[config.mk]
export PLATFORM = ihp-sg13g2
export DESIGN_NAME = rv4028_bus_bridge
export DESIGN_NICKNAME = d
export VERILOG_FILES = /design/src/rtl/rv4028_bus_bridge.sv
export SDC_FILE = /design/constraint.sdc
export NUM_CORES = 1
export LEC_CHECK = 0
export BUFFER_PORTS_ARGS = -buffer_cell sg13g2_buf_4
export CAP_MARGIN = 5
export CELL_PAD_IN_SITES_DETAIL_PLACEMENT = 1
export CELL_PAD_IN_SITES_GLOBAL_PLACEMENT = 1
export CORE_MARGIN = 25
export CORE_UTILIZATION = 39
export CTS_CLUSTER_DIAMETER = 100
export DETAILED_ROUTE_END_ITERATION = 7
export PLACE_DENSITY_LB_ADDON = 0.1
export SKIP_CTS_REPAIR_TIMING = 1
export SYNTH_ARGS = -nofsm -noshare
export SYNTH_HDL_FRONTEND = slang
export SYNTH_SLANG_ARGS = --single-unit
[constraint.sdc]
create_clock -name clk -period 1.31 [get_ports clk]
set_input_delay 0.131 -clock clk [delete_from_list [all_inputs] [get_ports clk]]
set_output_delay 0.131 -clock clk [all_outputs]
set_load 0.01 [all_outputs]
[src/rtl/rv4028_bus_bridge.sv]
// Bridge from the 32-bit FemtoRV32 memory port to the narrow RV4028 external bus.
// Splits accesses into BUS_W beats, serves on-chip ROM reads and handles busrq/busack release.
module rv4028_bus_bridge #(
  parameter int         BUS_W    = 16,
  parameter logic [7:0] ROM_BASE = 8'h08,
  parameter int         ROM_AW   = 12
) (
  input  logic               clk,
  input  logic               rst,
  input  logic [31:0]        cpu_addr,
  input  logic [31:0]        cpu_wdata,
  input  logic [3:0]         cpu_mask,
  input  logic               cpu_half,
  input  logic               cpu_rstrb,
  input  logic               cpu_wstrb,
  output logic [31:0]        cpu_rdata,
  output logic               cpu_rbusy,
  output logic               cpu_wbusy,
  output logic [31:0]        bus_addr,
  output logic               bus_rd_n,
  output logic               bus_wr_n,
  output logic [BUS_W/8-1:0] bus_msk_n,
  output logic               bus_mreq_n,
  output logic               bus_iorq_n,
  input  logic               bus_wait_n,
  input  logic               bus_rq_n,
  output logic               bus_ack_n,
  input  logic [BUS_W-1:0]   bus_din,
  output logic [BUS_W-1:0]   bus_dout,
  output logic               bus_oe,
  output logic [ROM_AW-1:0]  rom_addr,
  input  logic [BUS_W-1:0]   rom_data
);
  localparam int BB = BUS_W / 8;
  localparam int NB = 32 / BUS_W;
  localparam int LB = $clog2(BB);
  localparam int BW = (NB > 1) ? $clog2(NB) : 1;

  typedef logic [NB-1:0][BB-1:0] lanes_t;
  typedef enum logic [1:0] {IDLE, ADDR, DATA, REL} state_t;

  state_t                      state;
  logic [31:2]                 acc_word;
  logic [NB-1:0][BUS_W-1:0]    acc_wdata;
  lanes_t                      acc_lanes;
  logic                        acc_wr, acc_rom, pend, wait_r;
  logic [BW-1:0]               beat;

  logic                        req, st_wr, st_rom, iss_sel, iss_wr, iss_rom, iss_ok, done;
  logic [31:2]                 st_word, iss_word;
  lanes_t                      req_lanes, st_lanes, iss_lanes;
  logic [BW-1:0]               iss_idx;
  logic [1:0]                  iss_off;
  logic [BUS_W-1:0]            rd_src;
  int                          iss_from;
  logic                        unused;

  // Lowest beat index at or above 'from' whose lanes are non-zero.
  function automatic logic [BW:0] find_beat(input lanes_t ln, input int from);
    logic [BW:0] r;
    r = '0;
    for (int b = NB - 1; b >= 0; b--)
      if (b >= from && ln[b] != '0) r = {1'b1, BW'(b)};
    return r;
  endfunction

  assign unused   = cpu_addr[0];
  assign rom_addr = bus_addr[ROM_AW+LB-1:LB];

  always_comb begin
    req       = cpu_rstrb | cpu_wstrb;
    req_lanes = cpu_wstrb ? cpu_mask : (cpu_half ? (cpu_addr[1] ? 4'b1100 : 4'b0011) : 4'b1111);
    // A pending access (captured during release) takes precedence over live inputs.
    st_word   = pend ? acc_word  : cpu_addr[31:2];
    st_lanes  = pend ? acc_lanes : req_lanes;
    st_wr     = pend ? acc_wr    : cpu_wstrb;
    st_rom    = !st_wr && st_word[31:24] == ROM_BASE;
    iss_sel   = (state == IDLE);
    iss_word  = iss_sel ? st_word  : acc_word;
    iss_lanes = iss_sel ? st_lanes : acc_lanes;
    iss_wr    = iss_sel ? st_wr    : acc_wr;
    iss_rom   = iss_sel ? st_rom   : acc_rom;
    iss_from  = iss_sel ? 0 : int'(beat) + 1;
    {iss_ok, iss_idx} = find_beat(iss_lanes, iss_from);
    iss_off   = 2'(int'(iss_idx) * BB);
    done      = acc_rom | wait_r;
    rd_src    = acc_rom ? rom_data : bus_din;
    cpu_rbusy = cpu_rstrb | ((state == ADDR || state == DATA) && !acc_wr) | (pend && !acc_wr);
    cpu_wbusy = cpu_wstrb | ((state == ADDR || state == DATA) &&  acc_wr) | (pend &&  acc_wr);
  end

  always_ff @(posedge clk) begin
    if (rst) begin
      state      <= IDLE;
      pend       <= 1'b0;
      wait_r     <= 1'b1;
      bus_ack_n  <= 1'b1;
      bus_rd_n   <= 1'b1;
      bus_wr_n   <= 1'b1;
      bus_mreq_n <= 1'b1;
      bus_iorq_n <= 1'b1;
      bus_oe     <= 1'b0;
      cpu_rdata  <= '0;
      bus_addr   <= '0;
      bus_msk_n  <= '1;
      bus_dout   <= '0;
      acc_word   <= '0;
      acc_wdata  <= '0;
      acc_lanes  <= '0;
      acc_wr     <= 1'b0;
      acc_rom    <= 1'b0;
      beat       <= '0;
    end else begin
      wait_r <= bus_wait_n;
      case (state)
        IDLE: begin
          if (pend || req) begin
            pend      <= 1'b0;
            acc_word  <= st_word;
            acc_lanes <= st_lanes;
            acc_wr    <= st_wr;
            acc_rom   <= st_rom;
            if (!pend) acc_wdata <= cpu_wdata;
            if (!st_wr) cpu_rdata <= '0;
          end else if (!bus_rq_n) begin
            state     <= REL;
            bus_ack_n <= 1'b0;
          end
        end
        ADDR: begin
          state    <= DATA;
          bus_oe   <= acc_wr;
          bus_dout <= acc_wdata[beat];
        end
        DATA: begin
          if (done) begin
            for (int b = 0; b < NB; b++)
              for (int i = 0; i < BB; i++)
                if (!acc_wr && b == int'(beat) && acc_lanes[b][i])
                  cpu_rdata[(b*BB+i)*8 +: 8] <= rd_src[i*8 +: 8];
            if (!iss_ok) begin
              state      <= IDLE;
              bus_rd_n   <= 1'b1;
              bus_wr_n   <= 1'b1;
              bus_mreq_n <= 1'b1;
              bus_iorq_n <= 1'b1;
              bus_oe     <= 1'b0;
            end
          end
        end
        REL: begin
          if (req) begin
            pend      <= 1'b1;
            acc_word  <= cpu_addr[31:2];
            acc_wdata <= cpu_wdata;
            acc_lanes <= req_lanes;
            acc_wr    <= cpu_wstrb;
          end
          if (bus_rq_n) begin
            state     <= IDLE;
            bus_ack_n <= 1'b1;
          end
        end
        default: state <= IDLE;
      endcase
      // Beat issue, shared by access start and beat-to-beat advance.
      if (iss_ok && ((state == IDLE && (pend || req)) || (state == DATA && done))) begin
        state      <= ADDR;
        beat       <= iss_idx;
        bus_addr   <= {iss_word, iss_off};
        bus_msk_n  <= ~iss_lanes[iss_idx];
        bus_mreq_n <= 1'b0;
        bus_iorq_n <= ~iss_word[31];
        bus_rd_n   <= iss_wr | iss_rom;
        bus_wr_n   <= ~iss_wr;
        bus_oe     <= 1'b0;
      end
    end
  end
endmodule

## Yosys cells after proc, flatten, opt, wreduce, memory -nomap -nowiden

Cells that the tools add are included.

- Bits of input ports: 107
- Word-level logic and storage cells: 169
- Output and inout port bits: 102
- Register bits: 160

- Equality and inequality tests: 23
- Bitwise logic cells: 11
- Reductions and logical operators: 42
- $add $sub $neg: 1
- Magnitude comparators: 4
- Multiplexer cells: 63

Operators by type and width:

| operator | number |
|---|---|
| 2-to-1 mux 32 bit | 6 |
| case mux 32 bit (2 select lines) | 2 |
| 2-to-1 mux 30 bit | 4 |
| case mux 30 bit (2 select lines) | 1 |
| 2-to-1 mux 16 bit | 3 |
| 2-to-1 mux 8 bit | 4 |
| AND reduction 5 bit | 6 |
| 2-to-1 mux 4 bit | 7 |
| != test 2 bit, second input constant | 12 |
| 2-to-1 mux 1 bit | 20 |
| 2-to-1 mux 2 bit | 10 |
| logical AND 1 bit | 16 |
| nonzero test 2 bit | 7 |
| != test 3 x 2 -> 1 bit, second input constant | 4 |
| AND reduction 3 bit | 3 |
| == test 8 x 4 -> 1 bit, second input constant | 1 |
| case mux 1 bit (2 select lines) | 4 |
| case mux 2 bit (4 select lines) | 1 |
| case mux 4 bit (2 select lines) | 1 |
| AND reduction 4 bit | 2 |
| OR 1 bit | 7 |
| == test 2 bit, second input constant | 2 |
| greater-or-equal comparator 1 x 2 -> 1 bit, first input constant | 2 |
| less-than comparator 1 x 2 -> 1 bit, second input constant | 2 |
| 11 further kinds | 17 |

## Logic depth before layout (Yosys ltp)

Gate-level depths: netlist of the first run.

- Word-level depth: 13
- Depth in mapped cells: 10
- Depth with buffers taken out: 6

## Least setup slack after synthesis of the first run

No wires, ideal clock.

- Path kind: register to register
- From: register state[0]
- To: register bus_addr[10]
- Setup time: 0.128 ns
- Buffers on the path: 4
- Stages on the path, launching flop included: 11
- Path slack: 0.028 ns
- Clock period less this slack: 1.282 ns
- Required time: 1.182 ns
- Data arrival time: 1.154 ns
- Cell sequence: dfrbpq_1 -> buf_16 -> or2_1 -> buf_1 -> nor2_2 -> nand3_1 -> a221oi_1 -> buf_8 -> buf_16 -> nand2_2 -> o21ai_1

- Cells in the longest elaborated chain, start to end: 7
- Elaborated cells on any way between the ends: 17
- Those cells by class: order compare: 2; eq/ne: 1; mux: 5; reduce/logical: 9

RTL lines:

| element | RTL line | text |
|---|---|---|
| from (decl) | 42 | `state_t state;` |
| from (signal assigned) | 94 | `state <= IDLE;` |
| from (signal assigned) | 126 | `state <= REL;` |
| from (signal assigned) | 131 | `state <= DATA;` |
| logical NOT 2 bit | 78, 167 |  |
| 2-to-1 mux 2 bit or 2-to-1 mux 4 bit (tied branches) | 83, 80 |  |
| greater-or-equal comparator 1 x 2 -> 1 bit or nonzero test 2 bit (tied branches) | 63 | `if (b >= from && ln[b] != '0) r = {1'b1, BW'(b)};` |
| logical AND 1 bit | 63 |  |
| 2-to-1 mux 2 bit (2 in a row) | 63 |  |
| logical AND 1 bit | 167 | `if (iss_ok && ((state == IDLE && (pend \|\| req)) \|\| (state == DATA && done))) begin` |
| to (signal assigned) | 170 | `bus_addr <= {iss_word, iss_off};` |
| to (decl) | 19 | `output logic [31:0] bus_addr,` |

Parallel ways exist; a longest one is shown, timed or not.
A chain may end at the register's enable or synchronous reset.

## Worst setup path in the final report of the first run

- From: register pend
- To: register bus_rd_n

- Cells in the longest elaborated chain, start to end: 9
- Elaborated cells on any way between the ends: 25
- Those cells by class: eq/ne: 2; mux: 9; bitwise: 1; reduce/logical: 13

RTL lines:

| element | RTL line | text |
|---|---|---|
| from (decl) | 46 | `logic acc_wr, acc_rom, pend, wait_r;` |
| from (signal assigned) | 95 | `pend <= 1'b0;` |
| from (signal assigned) | 118 | `pend <= 1'b0;` |
| from (signal assigned) | 153 | `pend <= 1'b1;` |
| 2-to-1 mux 4 bit | 75 | `st_lanes = pend ? acc_lanes : req_lanes;` |
| 2-to-1 mux 4 bit | 80 | `iss_lanes = iss_sel ? st_lanes : acc_lanes;` |
| nonzero test 2 bit | 63 |  |
| logical AND 1 bit | 63 |  |
| 2-to-1 mux 2 bit (2 in a row) | 63 |  |
| logical AND 1 bit | 167 |  |
| != test 2 x 1 -> 1 bit (no line) or nonzero test 2 bit (tied branches) | n/a |  |
| AND reduction 3 bit (no line) | n/a |  |
| to (signal assigned) | 174 | `bus_rd_n <= iss_wr \| iss_rom;` |
| to (decl) | 20 | `output logic bus_rd_n,` |

Parallel ways exist; a longest one is shown, timed or not.

==> results by group, run 1 <==
Clock tree
  – Clock Tree Buf Depth: 3
  – CTS root buf: buf_8
  – Sink Count: around 160
  – H-tree levels: 5
  – Reg clk slew, reported paths: 0.03 ns
  – Clock Latency Late Sink: around 0.37 ns
  – Total CTS buffers: a little under 50
  – CTS tree: built

Outcome
  – Failing checks: fanout limit, setup timing
  – Status: finished, violations left

Timing
  – RSZ-0062 raised after global routing: true
  – Tightest Pin Transition: between 0.2 and 0.3 ns
  – Skew final: approximately 0.0072 ns
  – Setup-failing EPs final: between 50 and 60
  – Max-slew headroom: 0.894
  – Max Clk Rate: roughly 700 MHz
  – Final period util: 1.08
  – Pins Over Slew Limit: 0
  – Final worst path period need: approximately 1.4 ns
  – Final hold vios: 0
  – Max-fanout violation count: 1
  – PnR worst setup slack: -0.109 ns

Placed design
  – Port bufs: about 200
  – Placed wire-length estimate: 29.0 mm
  – Place WS: -0.153 ns
  – Final GP Congestion: 0.539

Global route
  – Largest net degree at the start of global routing: 17
  – Tot GR Track Use: 0.0788
  – Total grt overflow: 0
  – Initial antenna violation count: 0
  – First-pass GRT wire length: roughly 55 mm
  – Vias in the first global route: ~7,900

Final layout
  – Synth-to-Final Area Change: 50.8%
  – Post-layout util: 0.597
  – Nets@finish: between 1,500 and 2,000
  – Antenna Cells: 0
  – Layout cell share with drive strength beyond 1: 0.261

Floorplan
  – Tapcell Cnt: 0
  – Initial Utilization: 0.396
  – # rows: 51
  – Die H: ~250 µm
  – Chip width: ~250 µm
  – # IOs: ~210
  – Core box area: about 37,000 µm²
  – Full die area: ~60,000 µm²

Routing
  – Detailed Route WL: about 38 mm
  – Average wire per cell in the routed design: 25.8 µm
  – Drt drc: 0
  – Vias/cell: ~5.0
  – Vias: ~7,300
  – Number of DRC markers in iteration 0: 329
  – Drt first pass iters: 4
  – Post-route ant nets: 0

Yosys
  – Syn Area/Cell: ~16 µm²
  – Top-count cell post-synth: nand2_1
  – Top_reg_cell synth: dfrbpq_1
  – Commonest cells post-synth: 179 x nand2_1, 159 x dfrbpq_1, 122 x a21oi_1
  – Largest cells by area after synthesis: dfrbpq_1 53%, nand2_1 8.8%, a21oi_1 7.5%, mux2_1 6.8%, buf_1 2.8%
  – Synth warn: 1
  – Yosys reg bits: 159
  – Register area share after synthesis: 0.525
  – Post-synth cell types: 34
  – Cell Area, Synth: ~15,000 µm²
  – Post-synth top area share: 0.525
  – Post-Syn Instances: approximately 900
  – Synth area leader: dfrbpq_1

Setup path
  – Crit Path Max Fanout: 7
  – R2r startpoint: pend$_SDFFE_PP0P_
  – Crit end category: register
  – CP Launch Type: register
  – Crit path kind: register to register
  – Critical Path AT: approximately 1.7 ns
  – Critical Path RT: roughly 1.6 ns
  – Worst Setup SP: pend$_SDFFE_PP0P_

Power and ir drop
  – Peak supply drop: roughly 21,000 µV
  – Cell area power density: around 800 nW/µm²
  – Leak: about 990 nW

Flow run
  – Max-Cap Viols: 0

Min path
  – Min-Delay Path Class: input port to register
  – Hold path startpoint: rom_data[8]
-- per-stage QoR --
| step | std cells | hold WS (ns) | area (µm²) | setup TNS [ns] | power, W |
|---|---|---|---|---|---|
| final | 1455 | 0.0560 | 22400 | -2.74 | 0.0179 |
| after global routing | 1455 | 0.0302 | 22400 | -10.63 | 0.0188 |
| after CTS | 1364 | -0.0956 | 20800 | -5.08 | 0.0175 |
| after global placement | 1314 | 0.284 | 19300 | -2.51 | 0.0121 |
| after detailed placement | 1314 | 0.289 | 19300 | -4.15 | 0.0122 |
| after floorplan | 1059 | 0.236 | 16000 | 0 | 0.0105 |
-- path summary, 6_finish.rpt --
check	cells past startpoint	slack, ns	to
hold reg to reg	2	0.30	acc_wdata[7]$_SDFFE_PP0P_
hold / removal	5	0.06	cpu_rdata[8]$_SDFFE_PP0P_
setup / recovery	10	-0.11	bus_rd_n$_SDFFE_PP1P_
setup reg to reg	10	-0.11	bus_rd_n$_SDFFE_PP1P_
-- worst max-delay path, stage by stage, from the launching register on --
cell	delay, ns
dfrbpq_2	0.21
buf_1	0.09
buf_8	0.08
nand2b_2	0.12
o21ai_1	0.17
buf_1	0.13
buf_1	0.08
a22oi_1	0.08
buf_4	0.11
or3_1	0.13
a21o_1	0.11
-- area by class of cell --
| cell class | count | area (µm²) |
|---|---|---|
| Clock inverter | 1 | 5.44 |
| Timing Repair Buffer | 430 | 5760 |
| Sequential cell | 159 | 7790 |
| Clock buffer | 49 | 1500 |
| Tie cell | 160 | 1160 |
| Multi-Input combinational cell | 618 | 5930 |
| Fill cell | 2433 | 15100 |
| Inverter | 38 | 207 |
-- layout by cell type, fill, tap and decap left out, drive strengths merged --
cell type / instances
a21o: 6
a21oi: 124
nor3: 25
or2: 8
or3: 3
a221oi: 1
nand3b: 3
tielo: 1
nand2: 207
nor4: 2
buf: 414
nor2: 61
inv: 39
nand2b: 45
nor2b: 8
dfrbpq: 159
and2: 13
tiehi: 159
nand4: 2
and3: 1
dlygate4sd3: 65
mux2: 57
nand3: 1
o21ai: 44
a22oi: 7
-- power breakdown --
group / switching [W] / total [W] / internal, W
Clock: 0.00165 / 0.00527 / 0.00362
Sequential: 0.000305 / 0.00796 / 0.00766
Combinational: 0.00215 / 0.00468 / 0.00252
-- logic make-up after synthesis --
| family | count (synthesis) | synth area share |
|---|---|---|
| and+or+nand+nor | 379 | 0.210 |
| AOI/OAI and AO/OA | 182 | 0.115 |
| DFF | 159 | 0.525 |
| buffers and inverters | 122 | 0.0796 |
| muxes | 57 | 0.0698 |
| other | 2 | 0.000978 |
-- registers in the layout (all words and copies together), names as in the netlist --
signal and flops:
cpu_rdata 32, acc_wr 1, acc_rom 1, bus_wr_n 1, acc_word 30, state 2
acc_lanes 4, bus_iorq_n 1, bus_oe 1, wait_r 1, bus_dout 16, bus_mreq_n 1
bus_ack_n 1, bus_addr 31, bus_msk_n 2, acc_wdata 32, bus_rd_n 1, pend 1
-- routing by layer --
layer	vias up	routed length, µm	GRT usage
Metal2	3217	20500	0.189
Metal3	52	16700	0.132
Metal5	-	0	0
Metal4	0	400	0
Metal1	4012	-	-
(Power assumes the default switching activity.)
==> inputs of run 2 (changes only) <==
Settings changed: PLACE_DENSITY from default to 0.84, PLACE_DENSITY_LB_ADDON 0.1 to default.
==> run 2 against run 1 <==
Effect of this change:
- critical endpoint is now bus_addr[18]$_SDFFE_PP0P_
- utilization is 3.3 points higher
- count of clock-buffer cells in the layout did not move
- sequential share of layout area decreased by 1.8 points
- critical path depth is 1 higher
- first-iteration DRC count up 44%
- the run still ends with fanout limit, setup timing unresolved
- critical path type unchanged
- via count rose by 9.2%
- cell count up 0.96%
==> results by group, run 2 (synthesis results as in run 1) <==
Routing
  – Vias: 7,954
  – Vias/cell: 5.41
  – Detailed Route WL: roughly 44 mm
  – Post-route ant nets: 0
  – Drt first pass iters: 5
  – Average wire per cell in the routed design: 29.9 µm
  – Number of DRC markers in iteration 0: ~480
  – Drt drc: 0

Min path
  – Number of cells on the worst hold path: 3
  – Hold path startpoint: rst
  – Min-Delay Path Class: input port to register
  – Hold EP: acc_wdata[17]$_SDFFE_PP0P_

Clock tree
  – Clock Latency Late Sink: between 0.3 and 0.4 ns
  – H-tree levels: 5
  – CTS tree: built
  – Sink Count: ~160
  – Reg clk slew, reported paths: approximately 0.030 ns
  – Total CTS buffers: roughly 50
  – Clock Tree Buf Depth: 3
  – CTS root buf: buf_8

Timing
  – Max Clk Rate: around 680 MHz
  – Tightest Pin Transition: between 0.2 and 0.3 ns
  – Pins Over Slew Limit: 0
  – RSZ-0062 raised after global routing: true
  – Skew final: 0.00786 ns
  – Max-fanout violation count: 1
  – Max-slew headroom: 0.891
  – PnR worst setup slack: -0.156 ns
  – Final hold vios: 0
  – Final worst path period need: ~1.5 ns
  – Fin Hold WS: ~0.047 ns
  – Setup-failing EPs final: 94
  – Final period util: 1.12

Setup path
  – R2r startpoint: state[1]$_SDFFE_PP0P_
  – Largest delay share family, worst path: buffers and inverters
  – Worst path buffer plus inverter count: 5
  – R2r setup slk: -0.16 ns
  – CP cell instances: buf_1, nor3_2, or3_1, o21ai_1, a221oi_1, buf_4, buf_16, buf_16, buf_8, nand2_2, o21ai_1
  – Worst path max stage delay: around 0.2 ns
  – Reg-to-reg endpoint: bus_addr[18]$_SDFFE_PP0P_
  – Worst path slowest cell: dfrbpq_2
  – CP Launch Type: register
  – Crit Path Max Fanout: 8
  – Critical Path RT: 1.54 ns
  – FF-to-FF path depth: 11
  – Crit path kind: register to register
  – Crit end category: register
  – Critical Path AT: ~1.7 ns

Placed design
  – Final GP Congestion: around 0.54
  – Port bufs: roughly 210
  – Placed cells: between 1,000 and 1,500
  – Placed wire-length estimate: 29.5 mm

Floorplan
  – Full die area: 60,000 µm²
  – # IOs: 209
  – Initial Utilization: 0.396
  – Core box area: around 37,000 µm²
  – # rows: 51
  – Chip width: roughly 250 µm
  – Die H: 245 µm
  – Tapcell Cnt: 0

Global route
  – Tot GR Track Use: 0.0807
  – First-pass GRT wire length: roughly 57 mm
  – Vias in the first global route: around 8,000
  – Total grt overflow: 0
  – Initial antenna violation count: 0
  – Largest net degree at the start of global routing: 17

Power and ir drop
  – Cell area power density: approximately 800 nW/µm²
  – Leak: roughly 930 nW
  – Peak supply drop: around 12,000 µV

Final layout
  – Commonest non-fill, non-tap cells in the layout: 216 x buf_4, 159 x tiehi, 156 x dfrbpq_1, 116 x nand2_1, 104 x buf_1
  – Nets@finish: ~1,600
  – Synth-to-Final Area Change: 59.0%
  – Most common cell after layout, fill and taps aside: buf_4
  – Post-layout util: 0.629
  – Post-Layout Cell Count: 1,469
  – Layout cell share with drive strength beyond 1: 0.343
  – Largest registers: acc_wdata x32, cpu_rdata x32, bus_addr x31
  – Antenna Cells: 0

Flow run
  – Max-Cap Viols: 0

Outcome
  – Status: finished, violations left
  – Failing checks: fanout limit, setup timing
==> run 2: cell count changes in the layout (fill, tap and decap cells not counted), moves of 9 or more <==
cell	delta
nand2_1	-55
buf_16	+17
a21oi_1	-62
buf_2	-9
a21oi_2	+62
buf_1	+10
nand2_2	+55
==> run 2: report_power, final <==
group          total, W  internal [W]  switching, W
Combinational   0.00576       0.00315       0.00261
Clock           0.00531       0.00362       0.00169
Sequential      0.00799       0.00766      0.000331
Total            0.0191        0.0144       0.00464
==> run 2: cell type report <==
type,instances,area (µm²)
Multi-Input combinational cell,618,6480
Timing Repair Buffer,444,6440
Inverter,38,207
Clock inverter,1,5.44
Clock buffer,49,1500
Tie cell,160,1160
Fill cell,2352,13900
Sequential cell,159,7790
==> run 2: worst reg2reg max path: stages (launching register included) <==
cell and delay (ns):
dfrbpq_2 0.20, buf_1 0.09, nor3_2 0.12, or3_1 0.14
o21ai_1 0.09, a221oi_1 0.20, buf_4 0.17, buf_16 0.08
buf_16 0.08, buf_8 0.06, nand2_2 0.04, o21ai_1 0.06
==> run 2: stage by stage <==
stage	instance area [µm²]	setup TNS, ns	worst slack (ns)	total power (W)
2_1_floorplan	16000	0	0.0282	0.0105
3_3_place_gp	19400	-1.00	-0.0669	0.0121
3_5_place_dp	19400	-11.37	-0.690	0.0123
4_1_cts	20900	-15.60	-0.720	0.0176
5_1_grt	23600	-14.16	-0.251	0.0198
6_report	23600	-5.75	-0.156	0.0191
==> run 2: metal layers <==
metal,up-vias,wire length [µm],track usage
Metal4,0,1170,0.000496
Metal5,-,0,0
Metal2,3745,25200,0.200
Metal3,154,17600,0.129
Metal1,4055,-,-
==> run 2: worst max path at each step <==
stage / startpoint / endpoint / slack [ns] / depth (start not counted)
finish: state[1]$_SDFFE_PP0P_ / bus_addr[18]$_SDFFE_PP0P_ / -0.16 / 11
detailed placement: pend$_SDFFE_PP0P_ / bus_addr[19]$_SDFFE_PP0P_ / -0.69 / 11
CTS: pend$_SDFFE_PP0P_ / bus_addr[19]$_SDFFE_PP0P_ / -0.72 / 11
global route: state[1]$_SDFFE_PP0P_ / bus_addr[17]$_SDFFE_PP0P_ / -0.25 / 11
global placement: pend$_SDFFE_PP0P_ / bus_addr[4]$_SDFFE_PP0P_ / -0.07 / 9
floorplan: state[0]$_SDFFE_PP0P_ / bus_addr[10]$_SDFFE_PP0P_ / 0.03 / 10
==> inputs of run 3 (changes only) <==
Settings changed: CELL_PAD_IN_SITES_DETAIL_PLACEMENT 1 to 0.
==> run 3 against run 2 <==
Effect of this change:
- clock power decreased by 2%
- critical path type unchanged
- count of clock-buffer cells in the layout unchanged
- critical path depth decreased by 1
- the flow still finishes with violations (fanout limit, setup timing)
- highest routed layer unchanged
- sequential power about the same
- largest power group unchanged
==> results by group, run 3 (synthesis results as in run 1) <==
Setup path
  – Critical Path AT: about 1.6 ns
  – Crit end category: register
  – Critical Path RT: ~1.6 ns
  – Crit Path Max Fanout: 6
  – Worst path slowest cell: a221oi_1
  – Worst path max stage delay: 0.22 ns
  – CP cell instances: or2_1, nor2_2, nand3_1, a221oi_1, buf_4, buf_8, buf_16, buf_1, nand2_1, o21ai_1
  – CP Launch Type: register
  – Crit path kind: register to register
  – R2r setup slk: -0.09 ns

Routing
  – WL Metal4: 518 µm
  – Vias/cell: between 4 and 5
  – DRT Metal2 WL: roughly 18 mm
  – DR WL Metal3: between 15 and 20 mm
  – Number of DRC markers in iteration 0: approximately 270
  – Detailed Route WL: about 35 mm
  – Average wire per cell in the routed design: between 20 and 25 µm
  – Drt first pass iters: 4
  – Drt drc: 0
  – Vias: around 7,300
  – Post-route ant nets: 0

Power and ir drop
  – Leak: roughly 1100 nW
  – Cell area power density: 796 nW/µm²
  – Power Total: 0.0180 W
  – Peak supply drop: around 65,000 µV

Floorplan
  – # rows: just over 50
  – Core box area: 37,500 µm²
  – Die H: 245 µm
  – Chip width: about 250 µm
  – Full die area: around 60,000 µm²
  – # IOs: 209
  – Initial Utilization: 0.396
  – Tapcell Cnt: 0

Timing
  – Final period util: 1.07
  – RSZ-0062 raised after global routing: true
  – Setup-failing EPs final: 31
  – Max Clk Rate: 715 MHz
  – Max-slew headroom: 0.903
  – Max-fanout violation count: 1
  – Tightest Pin Transition: 0.242 ns
  – Final worst path period need: ~1.4 ns
  – Skew final: just over 0.01 ns
  – Final hold vios: 0
  – PnR worst setup slack: -0.0890 ns
  – Pins Over Slew Limit: 0

Clock tree
  – CTS root buf: buf_8
  – CTS tree: built
  – H-tree levels: 5
  – Reg clk slew, reported paths: around 0.03 ns
  – Sink Count: between 150 and 200
  – Clock Tree Buf Depth: 3
  – Total CTS buffers: 49
  – Clock Latency Late Sink: between 0.3 and 0.4 ns

Global route
  – First-pass GRT wire length: 50.8 mm
  – Tot GR Track Use: 0.0726
  – Initial antenna violation count: 0
  – Largest net degree at the start of global routing: 17
  – Vias in the first global route: ~7,400
  – Total grt overflow: 0

Final layout
  – Commonest non-fill, non-tap cells in the layout: 219 x buf_4, 179 x nand2_1, 159 x tiehi, 156 x dfrbpq_1, 118 x a21oi_1
  – Nets@finish: about 1,600
  – Antenna Cells: 0
  – Final Cell Area: between 20,000 and 25,000 µm²
  – Largest registers: acc_wdata x32, cpu_rdata x32, bus_addr x31
  – Synth-to-Final Area Change: 52.1%
  – Most common cell after layout, fill and taps aside: buf_4
  – Layout cell share with drive strength beyond 1: 0.254

Min path
  – Min-Delay Path Class: input port to register

Flow run
  – Max-Cap Viols: 0

Placed design
  – Place WS: -0.642 ns
  – Port bufs: 206
  – Placed instance area: 19,400 µm²
  – Placed wire-length estimate: about 27 mm
  – Final GP Congestion: roughly 0.54

Outcome
  – Status: finished, violations left
  – Failing checks: fanout limit, setup timing
## run 3: metrics by stage
step           TNS (ns)   util  std cells  hold WS (ns)
6_report          -1.41  0.602       1465        0.0229
3_5_place_dp      -9.04  0.517       1318         0.289
3_3_place_gp      -1.00  0.516       1316         0.284
4_1_cts          -11.12  0.557       1368       -0.0944
2_1_floorplan         0      -       1059         0.236
5_1_grt           -6.48  0.602       1465       0.00697
## run 3: path summary, 6_finish.rpt
| kind | endpoint | cells past startpoint | from |
|---|---|---|---|
| max | bus_addr[3]$_SDFFE_PP0P_ | 10 | state[1]$_SDFFE_PP0P_ |
| min | acc_wdata[17]$_SDFFE_PP0P_ | 3 | rst |
| max reg2reg | bus_addr[3]$_SDFFE_PP0P_ | 10 | state[1]$_SDFFE_PP0P_ |
| min reg2reg | acc_wdata[4]$_SDFFE_PP0P_ | 2 | acc_wdata[4]$_SDFFE_PP0P_ |
## run 3: area by class of cell
class,instances,area (µm²)
clock buffer,49,1500
tie,160,1160
clock inverter,1,5.44
inverter,38,207
sequential,159,7790
fill,1930,14900
timing repair buffer,440,5980
multi-input combinational,618,5910
## run 3: per-layer routing
layer,track usage,share of wire,up-vias
Metal5,0,0,-
Metal4,0,0.015,0
Metal3,0.124,0.46,78
Metal2,0.171,0.53,3205
Metal1,-,-,4035
## run 3: report_power, final
group / switching [W] / internal, W
clock: 0.00161 / 0.00362
combinational: 0.00211 / 0.00266
sequential: 0.000299 / 0.00766
total: 0.00402 / 0.0139
## run 3: critical path: cells and delay by family, from the launching register on
kind / cells / cell delay, ns
flip-flops: 1 / 0.21
AND/OR/NAND/NOR: 4 / 0.41
AO/OA/AOI/OAI: 2 / 0.26
buffers and inverters: 4 / 0.39
